[config.mk]
export PLATFORM = ihp-sg13g2
export DESIGN_NAME = bram_writer
export DESIGN_NICKNAME = d
export VERILOG_FILES = /design/src/rtl/bram_pkg.sv /design/src/rtl/bram_addr_counter.sv /design/src/rtl/bram_writer.sv
export SDC_FILE = /design/constraint.sdc
export NUM_CORES = 1
export LEC_CHECK = 0
export ABC_CLOCK_PERIOD_IN_PS = 1650
export BUFFER_PORTS_ARGS = -buffer_cell sg13g2_buf_1
export CAP_MARGIN = 40
export CORE_MARGIN = 20
export CORE_UTILIZATION = 53
export CTS_CLUSTER_DIAMETER = 60
export DETAILED_ROUTE_END_ITERATION = 10
export GPL_ROUTABILITY_DRIVEN = 0
export PLACE_DENSITY = 0.83
export REMOVE_ABC_BUFFERS = 1
export SETUP_SLACK_MARGIN = 0.15
export SLEW_MARGIN = 15
export SYNTH_ARGS = -nofsm -noshare
export SYNTH_HDL_FRONTEND = slang
export SYNTH_HIERARCHICAL = 1
export SYNTH_SLANG_ARGS = --single-unit
[constraint.sdc]
create_clock -name clk -period 1.65 [get_ports clk]
set_input_delay 0.165 -clock clk [delete_from_list [all_inputs] [get_ports clk]]
set_output_delay 0.165 -clock clk [all_outputs]
set_load 0.03 [all_outputs]
[src/rtl/bram_pkg.sv]
// Shared frame geometry and FSM state type for the BRAM frame writer.
// Optional CLEAR state is present only with BRAM_WRITER_CLEAR_EN.
package bram_pkg;
    localparam int W      = 128;
    localparam int H      = 128;
    localparam int DW     = 16;
    localparam int ADDR_W = $clog2(W * H);

    typedef enum logic [1:0] {
        IDLE  = 2'd0,
        FILL  = 2'd1
`ifdef BRAM_WRITER_CLEAR_EN
        ,
        CLEAR = 2'd2
`endif
    } state_t;
endpackage

[src/rtl/bram_addr_counter.sv]
// Row/column raster counter producing the linear BRAM address row*W + col.
// clr together with inc lands on position 1 (restart after writing address 0).
module bram_addr_counter #(
    parameter int W  = bram_pkg::W,
    parameter int H  = bram_pkg::H,
    parameter int AW = $clog2(W * H),
    parameter int CW = (W > 1) ? $clog2(W) : 1,
    parameter int RW = (H > 1) ? $clog2(H) : 1
) (
    input  logic          clk,
    input  logic          reset,
    input  logic          inc,
    input  logic          clr,
    output logic [RW-1:0] row,
    output logic [CW-1:0] col,
    output logic [AW-1:0] addr,
    output logic          last
);
    logic [CW-1:0] col_b;
    logic [RW-1:0] row_b;

    always_comb begin
        col_b = clr ? '0 : col;
        row_b = clr ? '0 : row;
    end

    assign last = (row == RW'(H - 1)) && (col == CW'(W - 1));
    assign addr = AW'(int'(row) * W + int'(col));

    always_ff @(posedge clk) begin
        if (reset) begin
            row <= '0;
            col <= '0;
        end else if (inc) begin
            if (col_b == CW'(W - 1)) begin
                col <= '0;
                row <= (row_b == RW'(H - 1)) ? '0 : row_b + 1'b1;
            end else begin
                col <= col_b + 1'b1;
                row <= row_b;
            end
        end else if (clr) begin
            row <= '0;
            col <= '0;
        end
    end
endmodule

[src/rtl/bram_writer.sv]
// Streams frame pixels into a BRAM write port with sof sync and optional
// full-buffer clear (enabled by defining BRAM_WRITER_CLEAR_EN).
module bram_writer #(
    parameter int W  = bram_pkg::W,
    parameter int H  = bram_pkg::H,
    parameter int DW = bram_pkg::DW,
    localparam int AW = $clog2(W * H)
) (
    input  logic          clk,
    input  logic          reset,
    input  logic          s_valid,
    output logic          s_ready,
    input  logic [DW-1:0] s_data,
    input  logic          s_sof,
    input  logic          clr_req,
    input  logic [DW-1:0] clr_color,
    output logic          busy,
    output logic          frame_done,
    output logic          err_sof,
    output logic          wr_en,
    output logic [AW-1:0] wr_addr,
    output logic [DW-1:0] wr_data
);
    import bram_pkg::*;

    localparam int CW = (W > 1) ? $clog2(W) : 1;
    localparam int RW = (H > 1) ? $clog2(H) : 1;

    state_t        state, state_n;
    logic          accept, clr_go;
    logic          inc, clr_cnt, last;
    logic [RW-1:0] row;
    logic [CW-1:0] col;
    logic [AW-1:0] addr;
    logic          wen_d, done_d, err_d;
    logic [AW-1:0] addr_d;
    logic [DW-1:0] data_d;
    logic          unused_rc;

    assign unused_rc = ^{row, col};

`ifdef BRAM_WRITER_CLEAR_EN
    assign clr_go  = clr_req && (state != CLEAR);
    assign busy    = (state == CLEAR);
    assign s_ready = (state != CLEAR) && !clr_req;
`else
    logic unused_clr;
    assign unused_clr = ^{clr_req, clr_color};
    assign clr_go  = 1'b0;
    assign busy    = 1'b0;
    assign s_ready = 1'b1;
`endif

    assign accept = s_valid && s_ready;

    bram_addr_counter #(
        .W (W),
        .H (H),
        .AW(AW),
        .CW(CW),
        .RW(RW)
    ) u_cnt (
        .clk  (clk),
        .reset(reset),
        .inc  (inc),
        .clr  (clr_cnt),
        .row  (row),
        .col  (col),
        .addr (addr),
        .last (last)
    );

    always_ff @(posedge clk) begin
        if (reset) state <= IDLE;
        else       state <= state_n;
    end

    always_comb begin
        state_n = state;
        unique case (state)
            IDLE: begin
`ifdef BRAM_WRITER_CLEAR_EN
                if (clr_go) state_n = CLEAR;
                else
`endif
                if (accept && s_sof) state_n = FILL;
            end
            FILL: begin
`ifdef BRAM_WRITER_CLEAR_EN
                if (clr_go) state_n = CLEAR;
                else
`endif
                if (accept && !s_sof && last) state_n = IDLE;
            end
`ifdef BRAM_WRITER_CLEAR_EN
            CLEAR: begin
                if (last) state_n = IDLE;
            end
`endif
            default: state_n = IDLE;
        endcase
    end

    always_comb begin
        wen_d   = 1'b0;
        done_d  = 1'b0;
        err_d   = 1'b0;
        addr_d  = addr;
        data_d  = s_data;
        inc     = 1'b0;
        clr_cnt = 1'b0;
        unique case (state)
            IDLE: begin
                if (clr_go) begin
                    clr_cnt = 1'b1;
                end else if (accept && s_sof) begin
                    wen_d   = 1'b1;
                    addr_d  = '0;
                    clr_cnt = 1'b1;
                    inc     = 1'b1;
                end
            end
            FILL: begin
                if (clr_go) begin
                    clr_cnt = 1'b1;
                end else if (accept) begin
                    wen_d = 1'b1;
                    inc   = 1'b1;
                    if (s_sof) begin
                        // resync: restart the raster at address 0
                        addr_d  = '0;
                        err_d   = 1'b1;
                        clr_cnt = 1'b1;
                    end else begin
                        done_d = last;
                    end
                end
            end
`ifdef BRAM_WRITER_CLEAR_EN
            CLEAR: begin
                wen_d  = 1'b1;
                data_d = clr_color;
                inc    = 1'b1;
            end
`endif
            default: ;
        endcase
    end

    always_ff @(posedge clk) begin
        if (reset) begin
            wr_en      <= 1'b0;
            frame_done <= 1'b0;
            err_sof    <= 1'b0;
            wr_addr    <= '0;
            wr_data    <= '0;
        end else begin
            wr_en      <= wen_d;
            frame_done <= done_d;
            err_sof    <= err_d;
            if (wen_d) begin
                wr_addr <= addr_d;
                wr_data <= data_d;
            end
        end
    end
endmodule

==> impl_metrics.env, run 1 <==
export IMPL_status="finished, final reports clean"
export IMPL_dp_hpwl_um=5550
export IMPL_die_width_um=129
export IMPL_drv_fanout=0
export IMPL_fin_worst_skew_ps=4.68
export IMPL_clk_pin_slew_worst_paths_ps=50
export IMPL_final_nets=378
export IMPL_finalCritPeriodShare_pct=79.0
export IMPL_cts_tree="built"
export IMPL_hold_path_startpoint="s_sof"
export IMPL_max_freq_ghz=0.767
export IMPL_clockRootBuffer="buf_4"
export IMPL_wirelength_um=6770
export IMPL_post_route_util_pct=67.4
export IMPL_path_class="flip-flop to flip-flop"
export IMPL_synth_cells=228
export IMPL_reg2reg_to="wr_data[15]"
export IMPL_ir_drop_mv=2.80
export IMPL_antenna_cells=0
export IMPL_stdcell_area_um2=4980
export IMPL_rsz0062_at_grt="false"
export IMPL_wl_per_cell_um=20.0
export IMPL_tightest_slew_ps=392
export IMPL_syn2layout_area_growth_pct=17.8
export IMPL_overflow=0
export IMPL_n_tap_cell=0
export IMPL_p_leak_nw=171
export IMPL_drive_gt1_share_pct=3.24
export IMPL_clk_latency_ps=220
export IMPL_holdPathStages=2
export IMPL_nFillCells=364
export IMPL_ys_warnings_count=4
export IMPL_required_ps=1760
export IMPL_grt_usage_pct=5.70
export IMPL_crit_path_start_kind="flip-flop"
export IMPL_endpoint_kind="flip-flop"
export IMPL_wl_metal3_um=2900
export IMPL_io_pins=72
export IMPL_cts_hold_buf=0
export IMPL_fp_row_count=22
export IMPL_drc_errors=0
export IMPL_arrival_ps=1410
export IMPL_ant_nets=0
export IMPL_portBuffers=52
export IMPL_via_per_inst=4.79
export IMPL_min_path_type="primary input to flip-flop"
export IMPL_hold_end="err_sof"
export IMPL_finalNonFillerCells=339
export IMPL_hold_viol=0
export IMPL_wl_metal4_um=66
export IMPL_netlist_area_um2=4220
export IMPL_r2r_setup_slack_ps=350
export IMPL_wl_metal2_um=3800
export IMPL_die_h_um=129
export IMPL_coreArea_um2=7380
export IMPL_period_needed_ps=1300
export IMPL_crit_reg2reg_launch="state[0]"
export IMPL_worstPathMaxFanout=8
export IMPL_reg2reg_depth=6
export IMPL_dieArea_um2=16700
export IMPL_routed_via_count=1625
export IMPL_powerDensity_nw_per_um2=440
export IMPL_clock_sinks=48
export IMPL_drtIter0Drc=110
export IMPL_grt_pass1_vias=1651
export IMPL_cts_buffers_inserted=9
export IMPL_cts_buffer_depth=2
export IMPL_h_tree_depth=3
export IMPL_relSlewSlack_pct=84.3
export IMPL_grt_max_degree=9
export IMPL_place_area_um2=4840
export IMPL_dpl_cell_count=330
export IMPL_antenna_found_initial=0
export IMPL_initial_core_util_pct=57.2
export IMPL_postSynthAreaPerCell_um2=18.5
export IMPL_firstDrtPassIters=4
export IMPL_grt_pass1_wl_um=10400
export IMPL_setup_viol=0
export IMPL_final_max_slew_viol_count=0
export IMPL_cap_violations=0
-- stage by stage --
step | setup WS [ps] | hold WS [ps] | TNS (ps) | power, mW
2_1_floorplan | -350 | 218 | -4460 | 1.73
3_5_place_dp | 218 | 284 | 0 | 1.78
3_3_place_gp | 263 | 280 | 0 | 1.77
4_1_cts | 249 | 128 | 0 | 2.20
5_1_grt | 241 | 135 | 0 | 2.26
6_report | 347 | 139 | 0 | 2.19
-- metal layers --
layer,vias up,track usage (%),part of all wire (%)
Metal3,17,8.63,43
Metal2,661,14.9,56
Metal4,0,0,0.97
Metal5,-,0,0
Metal1,947,-,-
-- cells in the final DEF, fill, tap and decap left out, drive strengths merged --
master and instances:
a21oi 17, and2 23, and4 2, buf 78
dfrbpq 48, inv 21, mux2 24, nand2 18
nand3 2, nand3b 3, nand4 5, nor2 17
nor2b 1, nor3 4, nor4 4, o21ai 3
or2 15, tiehi 49, tielo 1, xnor2 2
xor2 2
-- critical path, cell delays in order, from the launching register on --
cell,delay (ps)
dfrbpq_1,200
o21ai_1,130
buf_1,180
buf_1,210
buf_2,200
mux2_1,190
and2_1,80
-- flip-flops by register name, summed over array words and instances, names as in the netlist --
register and count:
wr_data 16, wr_addr 14, u_cnt/col 7, err_sof 1, state 1, u_cnt/row 7
wr_en 1, frame_done 1
-- report_power, final --
group,internal [mW],switching (mW),total [mW]
logic,0.0561,0.0900,0.146
registers,1.60,0.00983,1.61
clock network,0.200,0.231,0.432
total,1.86,0.331,2.19
-- how the worst max path moves through the flow --
stage,from,end,cells past startpoint
after floorplan,state[0],u_cnt/row[5],5
after global placement,s_sof,wr_data[14],7
after detailed placement,s_sof,wr_data[15],7
after CTS,state[0],wr_data[15],6
after global routing,state[0],wr_data[0],6
final,state[0],wr_data[15],6
-- area by class of cell --
type / count / area [um^2] / area share, %
tie cells: 50 / 363 / 7.29
repair buffers: 69 / 503 / 10.1
multi-input cells: 142 / 1510 / 30.4
clock buffers: 9 / 131 / 2.63
inverters: 21 / 114 / 2.30
flip-flops and latches: 48 / 2350 / 47.3
-- repair_timing --
item                       CTS  global route
setup buffers                0             0
setup endpoints to repair    0             1
resized for setup            0             1
hold endpoints to repair     0             0
No activity file was read; power rests on OpenSTA's default activity.
==> run 2, diff against run 1 <==
--- a/config.mk
+++ b/config.mk
@@ -5,15 +5,15 @@
 export SDC_FILE = /design/constraint.sdc
 export NUM_CORES = 1
 export LEC_CHECK = 0
-export ABC_CLOCK_PERIOD_IN_PS = 1650
+export ABC_CLOCK_PERIOD_IN_PS = 1110
 export BUFFER_PORTS_ARGS = -buffer_cell sg13g2_buf_1
 export CAP_MARGIN = 40
 export CORE_MARGIN = 20
-export CORE_UTILIZATION = 53
+export CORE_UTILIZATION = 48
 export CTS_CLUSTER_DIAMETER = 60
 export DETAILED_ROUTE_END_ITERATION = 10
 export GPL_ROUTABILITY_DRIVEN = 0
-export PLACE_DENSITY = 0.83
+export PLACE_DENSITY = 0.79
 export REMOVE_ABC_BUFFERS = 1
 export SETUP_SLACK_MARGIN = 0.15
 export SLEW_MARGIN = 15
==> constraint.sdc (replaced) <==
create_clock -name clk -period 1.11 [get_ports clk]
set_input_delay 0.111 -clock clk [delete_from_list [all_inputs] [get_ports clk]]
set_output_delay 0.111 -clock clk [all_outputs]
set_load 0.03 [all_outputs]
==> impl_metrics.env, run 2 (same netlist as run 1, synthesis figures left out) <==
export IMPL_initial_core_util_pct=49.7
export IMPL_portBuffers=52
export IMPL_place_area_um2=4960
export IMPL_r2r_setup_slack_ps=30
export IMPL_path_depth=7
export IMPL_critPathLaunch="state[0]"
export IMPL_ir_drop_mv=9.45
export IMPL_max_freq_ghz=0.924
export IMPL_nFillCells=405
export IMPL_cts_tree="built"
export IMPL_p_sw_share_pct=15.7
export IMPL_reg2reg_to="u_cnt/row[1]"
export IMPL_max_stage_delay_ps=200
export IMPL_drc_errors=0
export IMPL_crit_family="buffers and inverters"
export IMPL_largest_reg_flops=16
export IMPL_die_h_um=134
export IMPL_setup_viol=0
export IMPL_wl_per_cell_um=20.0
export IMPL_place_ws_ps=19.0
export IMPL_syn2layout_area_growth_pct=28.8
export IMPL_dp_hpwl_um=5500
export IMPL_crit_path_start_kind="flip-flop"
export IMPL_seqPwrFrac_pct=72.0
export IMPL_path_cells="o21ai_1 > inv_1 > nand4_1 > buf_4 > buf_1 > nor3_2 > mux2_1"
export IMPL_drive_gt1_share_pct=10.7
export IMPL_cts_hold_buf=0
export IMPL_cts_buffers_inserted=9
export IMPL_top_register="wr_data"
export IMPL_final_common_cell="buf_1"
export IMPL_critPathBufInv=3
export IMPL_hold_viol=0
export IMPL_cp_slowest_cell="dfrbpq_1"
export IMPL_grt_pass1_wl_um=11000
export IMPL_top_regs="wr_data: 16 flops, wr_addr: 14 flops"
export IMPL_h_tree_depth=3
export IMPL_fin_worst_skew_ps=4.38
export IMPL_p_int_mw=2.80
export IMPL_die_width_um=134
export IMPL_drtIter0Drc=73
export IMPL_crit_reg2reg_launch="state[0]"
export IMPL_via_per_inst=4.98
export IMPL_fp_row_count=24
export IMPL_ant_nets=0
export IMPL_p_switching_mw=0.522
export IMPL_powerDensity_nw_per_um2=612
export IMPL_drv_fanout=0
export IMPL_rsz0062_at_grt="true"
export IMPL_clk_latency_ps=230
export IMPL_cts_buffer_depth=2
export IMPL_io_pins=72
export IMPL_antenna_found_initial=0
export IMPL_dieArea_um2=17900
export IMPL_finalCritPeriodShare_pct=97.5
export IMPL_stdcell_area_um2=5440
export IMPL_firstDrtPassIters=4
export IMPL_comb_power_share_pct=8.1
export IMPL_clk_pin_slew_worst_paths_ps=50
export IMPL_final_cell_mix="buf_1 (81), tiehi (49), dfrbpq_1 (48), mux2_1 (24), and2_1 (23)"
export IMPL_n_tap_cell=0
export IMPL_path_class="flip-flop to flip-flop"
export IMPL_dpl_cell_count=344
export IMPL_wirelength_um=7330
export IMPL_reg2reg_depth=7
export IMPL_final_nets=405
export IMPL_clockRootBuffer="buf_4"
export IMPL_setup_tns_final_ps=0
export IMPL_antenna_cells=0
export IMPL_min_path_type="primary input to flip-flop"
export IMPL_holdWs_ps=85.8
export IMPL_cap_violations=0
export IMPL_multi_input_area_um2=1610
export IMPL_grt_max_degree=9
export IMPL_finalNonFillerCells=366
export IMPL_routed_via_count=1821
export IMPL_arrival_ps=1200
export IMPL_seq_area_um2=2350
export IMPL_grt_pass1_vias=1786
export IMPL_setup_ws_ps=27.6
export IMPL_relSlewSlack_pct=90.0
export IMPL_grt_usage_pct=5.62
export IMPL_required_ps=1230
export IMPL_endpoint="u_cnt/row[1]"
export IMPL_endpoint_kind="flip-flop"
export IMPL_clock_sinks=48
export IMPL_p_leak_nw=222
export IMPL_final_max_slew_viol_count=0
export IMPL_tightest_slew_ps=251
export IMPL_worstPathMaxFanout=8
export IMPL_overflow=0
export IMPL_coreArea_um2=8490
export IMPL_p_clk_share_pct=19.8
export IMPL_period_needed_ps=1080
export IMPL_status="finished, final reports clean"
[run 2: changes by cell type in the layout (fill, tap and decap cells not counted), moves of 3 or more]
cell / before / now
buf_1: 68 / 81
a21oi_1: 17 / 9
a21oi_2: 0 / 8
buf_2: 1 / 6
buf_8: 0 / 4
buf_4: 9 / 12
nor4_1: 3 / 0
nor4_2: 1 / 4
[run 2: through the flow]
stage | util [%] | power (mW)
after floorplan | - | 2.57
after global placement | 58.4 | 2.64
after detailed placement | 58.4 | 2.64
after CTS | 61.6 | 3.31
after global routing | 64.0 | 3.43
final | 64.0 | 3.33
[run 2: routing by layer]
layer   GRT usage (%)  routed length (um)  vias up
Metal1              -                   -     1002
Metal2           14.6                3760      786
Metal3           8.65                3310       33
Metal4              0                 252        0
Metal5              0                   0        -
[run 2: worst register-to-register path, stage by stage (launching register included)]
cell and delay [ps]:
dfrbpq_1 200, o21ai_1 100, inv_1 70, nand4_1 130, buf_4 130, buf_1 80
nor3_2 80, mux2_1 180
[run 2: worst min-delay path by stage]
stage                 from           to  slack (ps)  depth (start not counted)
3_5_place_dp   wr_addr[10]  wr_addr[10]         280                          2
2_1_floorplan        reset   wr_addr[0]         160                          1
3_3_place_gp   wr_addr[13]  wr_addr[13]         280                          2
6_report             reset   wr_addr[7]          90                          2
5_1_grt              reset   wr_addr[7]          70                          2
4_1_cts              reset   wr_addr[7]          80                          2
[run 2: area by class of cell]
type | instances | area share [%]
multi-input cells | 142 | 29.6
clock buffers | 9 | 2.40
flip-flops and latches | 48 | 43.2
tie cells | 50 | 6.67
inverters | 21 | 2.10
repair buffers | 96 | 16.0
[run 2: what timing repair did]
| action | CTS | global route |
|---|---|---|
| setup buffers | 6 | 7 |
| setup endpoints to repair | 35 | 41 |
| endpoints found under the hold margin | 0 | 0 |
| resized for setup | 15 | 22 |
| pin swaps | 6 | 32 |
[run 2: power groups by stage]
| stage | clock network [mW] | logic, mW | registers [mW] |
|---|---|---|---|
| after global routing | 0.742 | 0.295 | 2.40 |
| after CTS | 0.683 | 0.237 | 2.39 |
| after global placement | 0 | 0.216 | 2.42 |
| final | 0.660 | 0.270 | 2.40 |
| after floorplan | 0 | 0.113 | 2.46 |
| after detailed placement | 0 | 0.217 | 2.43 |
==> run 3, diff against run 2 <==
--- a/config.mk
+++ b/config.mk
@@ -9,11 +9,11 @@
 export BUFFER_PORTS_ARGS = -buffer_cell sg13g2_buf_1
 export CAP_MARGIN = 40
 export CORE_MARGIN = 20
-export CORE_UTILIZATION = 48
+export CORE_UTILIZATION = 44
 export CTS_CLUSTER_DIAMETER = 60
 export DETAILED_ROUTE_END_ITERATION = 10
 export GPL_ROUTABILITY_DRIVEN = 0
-export PLACE_DENSITY = 0.79
+export PLACE_DENSITY = 0.73
 export REMOVE_ABC_BUFFERS = 1
 export SETUP_SLACK_MARGIN = 0.15
 export SLEW_MARGIN = 15
==> impl_metrics.env, run 3 (same netlist as run 1, synthesis figures left out) <==
export IMPL_dieArea_um2=19000
export IMPL_rsz0062_at_grt="true"
export IMPL_cts_tree="built"
export IMPL_cap_violations=0
export IMPL_p_leak_nw=266
export IMPL_worstPathMaxFanout=3
export IMPL_h_tree_depth=3
export IMPL_holdPathStages=3
export IMPL_initial_core_util_pct=45.9
export IMPL_endpoint_kind="flip-flop"
export IMPL_portBuffers=52
export IMPL_fp_row_count=25
export IMPL_stdcell_area_um2=5360
export IMPL_final_max_slew_viol_count=0
export IMPL_r2r_setup_slack_ps=110
export IMPL_min_path_type="primary input to flip-flop"
export IMPL_final_common_cell="buf_1"
export IMPL_die_h_um=138
export IMPL_holdWs_ps=140
export IMPL_top_regs="wr_data: 16 flops, wr_addr: 14 flops"
export IMPL_clk_latency_ps=230
export IMPL_relSlewSlack_pct=90.1
export IMPL_final_nets=404
export IMPL_max_freq_ghz=0.996
export IMPL_cp_slowest_cell="dfrbpq_2"
export IMPL_seqPwrFrac_pct=72.8
export IMPL_drc_errors=0
export IMPL_crit_path_start_kind="flip-flop"
export IMPL_wl_per_cell_um=20.7
export IMPL_hold_end="wr_data[4]"
export IMPL_antenna_cells=0
export IMPL_place_ws_ps=-18.7
export IMPL_overflow=0
export IMPL_drtIter0Drc=80
export IMPL_crit_family="simple AND/OR/NAND/NOR gates"
export IMPL_grt_usage_pct=5.48
export IMPL_setup_viol=0
export IMPL_nFillCells=485
export IMPL_cts_buffers_inserted=9
export IMPL_antenna_found_initial=0
export IMPL_cts_buffer_depth=2
export IMPL_tightest_slew_ps=249
export IMPL_p_switching_mw=0.502
export IMPL_top_register="wr_data"
export IMPL_p_sw_share_pct=15.2
export IMPL_coreArea_um2=9210
export IMPL_critPathMostFrequentCell="buf_2"
export IMPL_dp_hpwl_um=5770
export IMPL_path_cells="nand4_1 > buf_2 > buf_2 > nor4_2 > mux2_1"
export IMPL_clockRootBuffer="buf_4"
export IMPL_path_class="flip-flop to flip-flop"
export IMPL_grt_max_degree=9
export IMPL_p_int_mw=2.79
export IMPL_drv_fanout=0
export IMPL_hold_path_startpoint="s_data[4]"
export IMPL_grt_pass1_wl_um=11600
export IMPL_ir_drop_mv=5.72
export IMPL_arrival_ps=1120
export IMPL_cts_hold_buf=0
export IMPL_required_ps=1220
export IMPL_via_per_inst=4.97
export IMPL_place_area_um2=4960
export IMPL_period_needed_ps=1000
export IMPL_hold_viol=0
export IMPL_p_clk_share_pct=19.6
export IMPL_reg2reg_depth=5
export IMPL_grt_pass1_vias=1795
export IMPL_drive_gt1_share_pct=11.0
export IMPL_crit_reg2reg_launch="u_cnt/col[5]"
export IMPL_largest_reg_flops=16
export IMPL_die_width_um=138
export IMPL_final_cell_mix="buf_1 (78), tiehi (49), dfrbpq_1 (44), mux2_1 (24), and2_1 (23)"
export IMPL_clk_pin_slew_worst_paths_ps=50
export IMPL_io_pins=72
export IMPL_routed_via_count=1815
export IMPL_setup_ws_ps=106
export IMPL_finalCritPeriodShare_pct=90.5
export IMPL_post_route_util_pct=58.2
export IMPL_reg2reg_to="u_cnt/row[6]"
export IMPL_fin_worst_skew_ps=6.46
export IMPL_critPathBufInv=2
export IMPL_powerDensity_nw_per_um2=614
export IMPL_n_tap_cell=0
export IMPL_ant_nets=0
export IMPL_max_stage_delay_ps=200
export IMPL_wirelength_um=7560
export IMPL_firstDrtPassIters=4
export IMPL_status="finished, final reports clean"
export IMPL_syn2layout_area_growth_pct=27.0
export IMPL_comb_power_share_pct=7.6
export IMPL_clock_sinks=48
[run 3: changes by cell type in the layout (fill, tap and decap cells not counted), moves of 3 or more]
cell / previous run / this run
dfrbpq_1: 48 / 44
buf_2: 6 / 10
buf_1: 81 / 78
dfrbpq_2: 0 / 4
a21oi_2: 8 / 2
a21oi_1: 9 / 15
[run 3: power by group through the flow]
stage / logic, mW / clock network, mW / registers [mW]
6_report: 0.251 / 0.645 / 2.40
5_1_grt: 0.276 / 0.724 / 2.40
3_3_place_gp: 0.214 / 0 / 2.43
4_1_cts: 0.240 / 0.676 / 2.40
3_5_place_dp: 0.217 / 0 / 2.43
2_1_floorplan: 0.113 / 0 / 2.46
[run 3: layout make-up]
| type | instances | area (um^2) | share of cell area [%] |
|---|---|---|---|
| clock buffer | 9 | 131 | 2.44 |
| timing repair buffer | 95 | 816 | 15.2 |
| sequential | 48 | 2360 | 44.0 |
| tie | 50 | 363 | 6.77 |
| multi-input combinational | 142 | 1580 | 29.4 |
| inverter | 21 | 116 | 2.17 |
[run 3: worst min-delay path, cell delays in order]
cell	delay, ps
buf_1	50
mux2_1	100
and2_1	70
[run 3: stage by stage]
step	power, mW	TNS, ps	cells
floorplan	2.57	-26900	261
global placement	2.64	0	345
CTS	3.31	0	361
finish	3.30	0	365
global route	3.40	0	365
detailed placement	2.64	-27.7	345
[run 3: metal layers]
metal | global-route usage (%) | wire length, um
Metal5 | 0 | 0
Metal3 | 7.79 | 3120
Metal2 | 15.1 | 4200
Metal4 | 0 | 240
[run 3: timing repair]
| action | in CTS | in global routing |
|---|---|---|
| setup endpoints to repair | 38 | 42 |
| pin swaps | 8 | 7 |
| resized for setup | 26 | 12 |
| setup buffers | 7 | 4 |
[run 3: how the worst max path moves through the flow]
stage / from / endpoint / slack, ps / cells after the start
3_3_place_gp: state[0] / wr_addr[3] / 40 / 6
4_1_cts: u_cnt/col[5] / u_cnt/row[6] / 140 / 5
5_1_grt: state[0] / u_cnt/row[5] / 60 / 6
6_report: u_cnt/col[5] / u_cnt/row[6] / 110 / 5
3_5_place_dp: state[0] / wr_addr[4] / -20 / 6
2_1_floorplan: state[0] / u_cnt/row[5] / -890 / 5
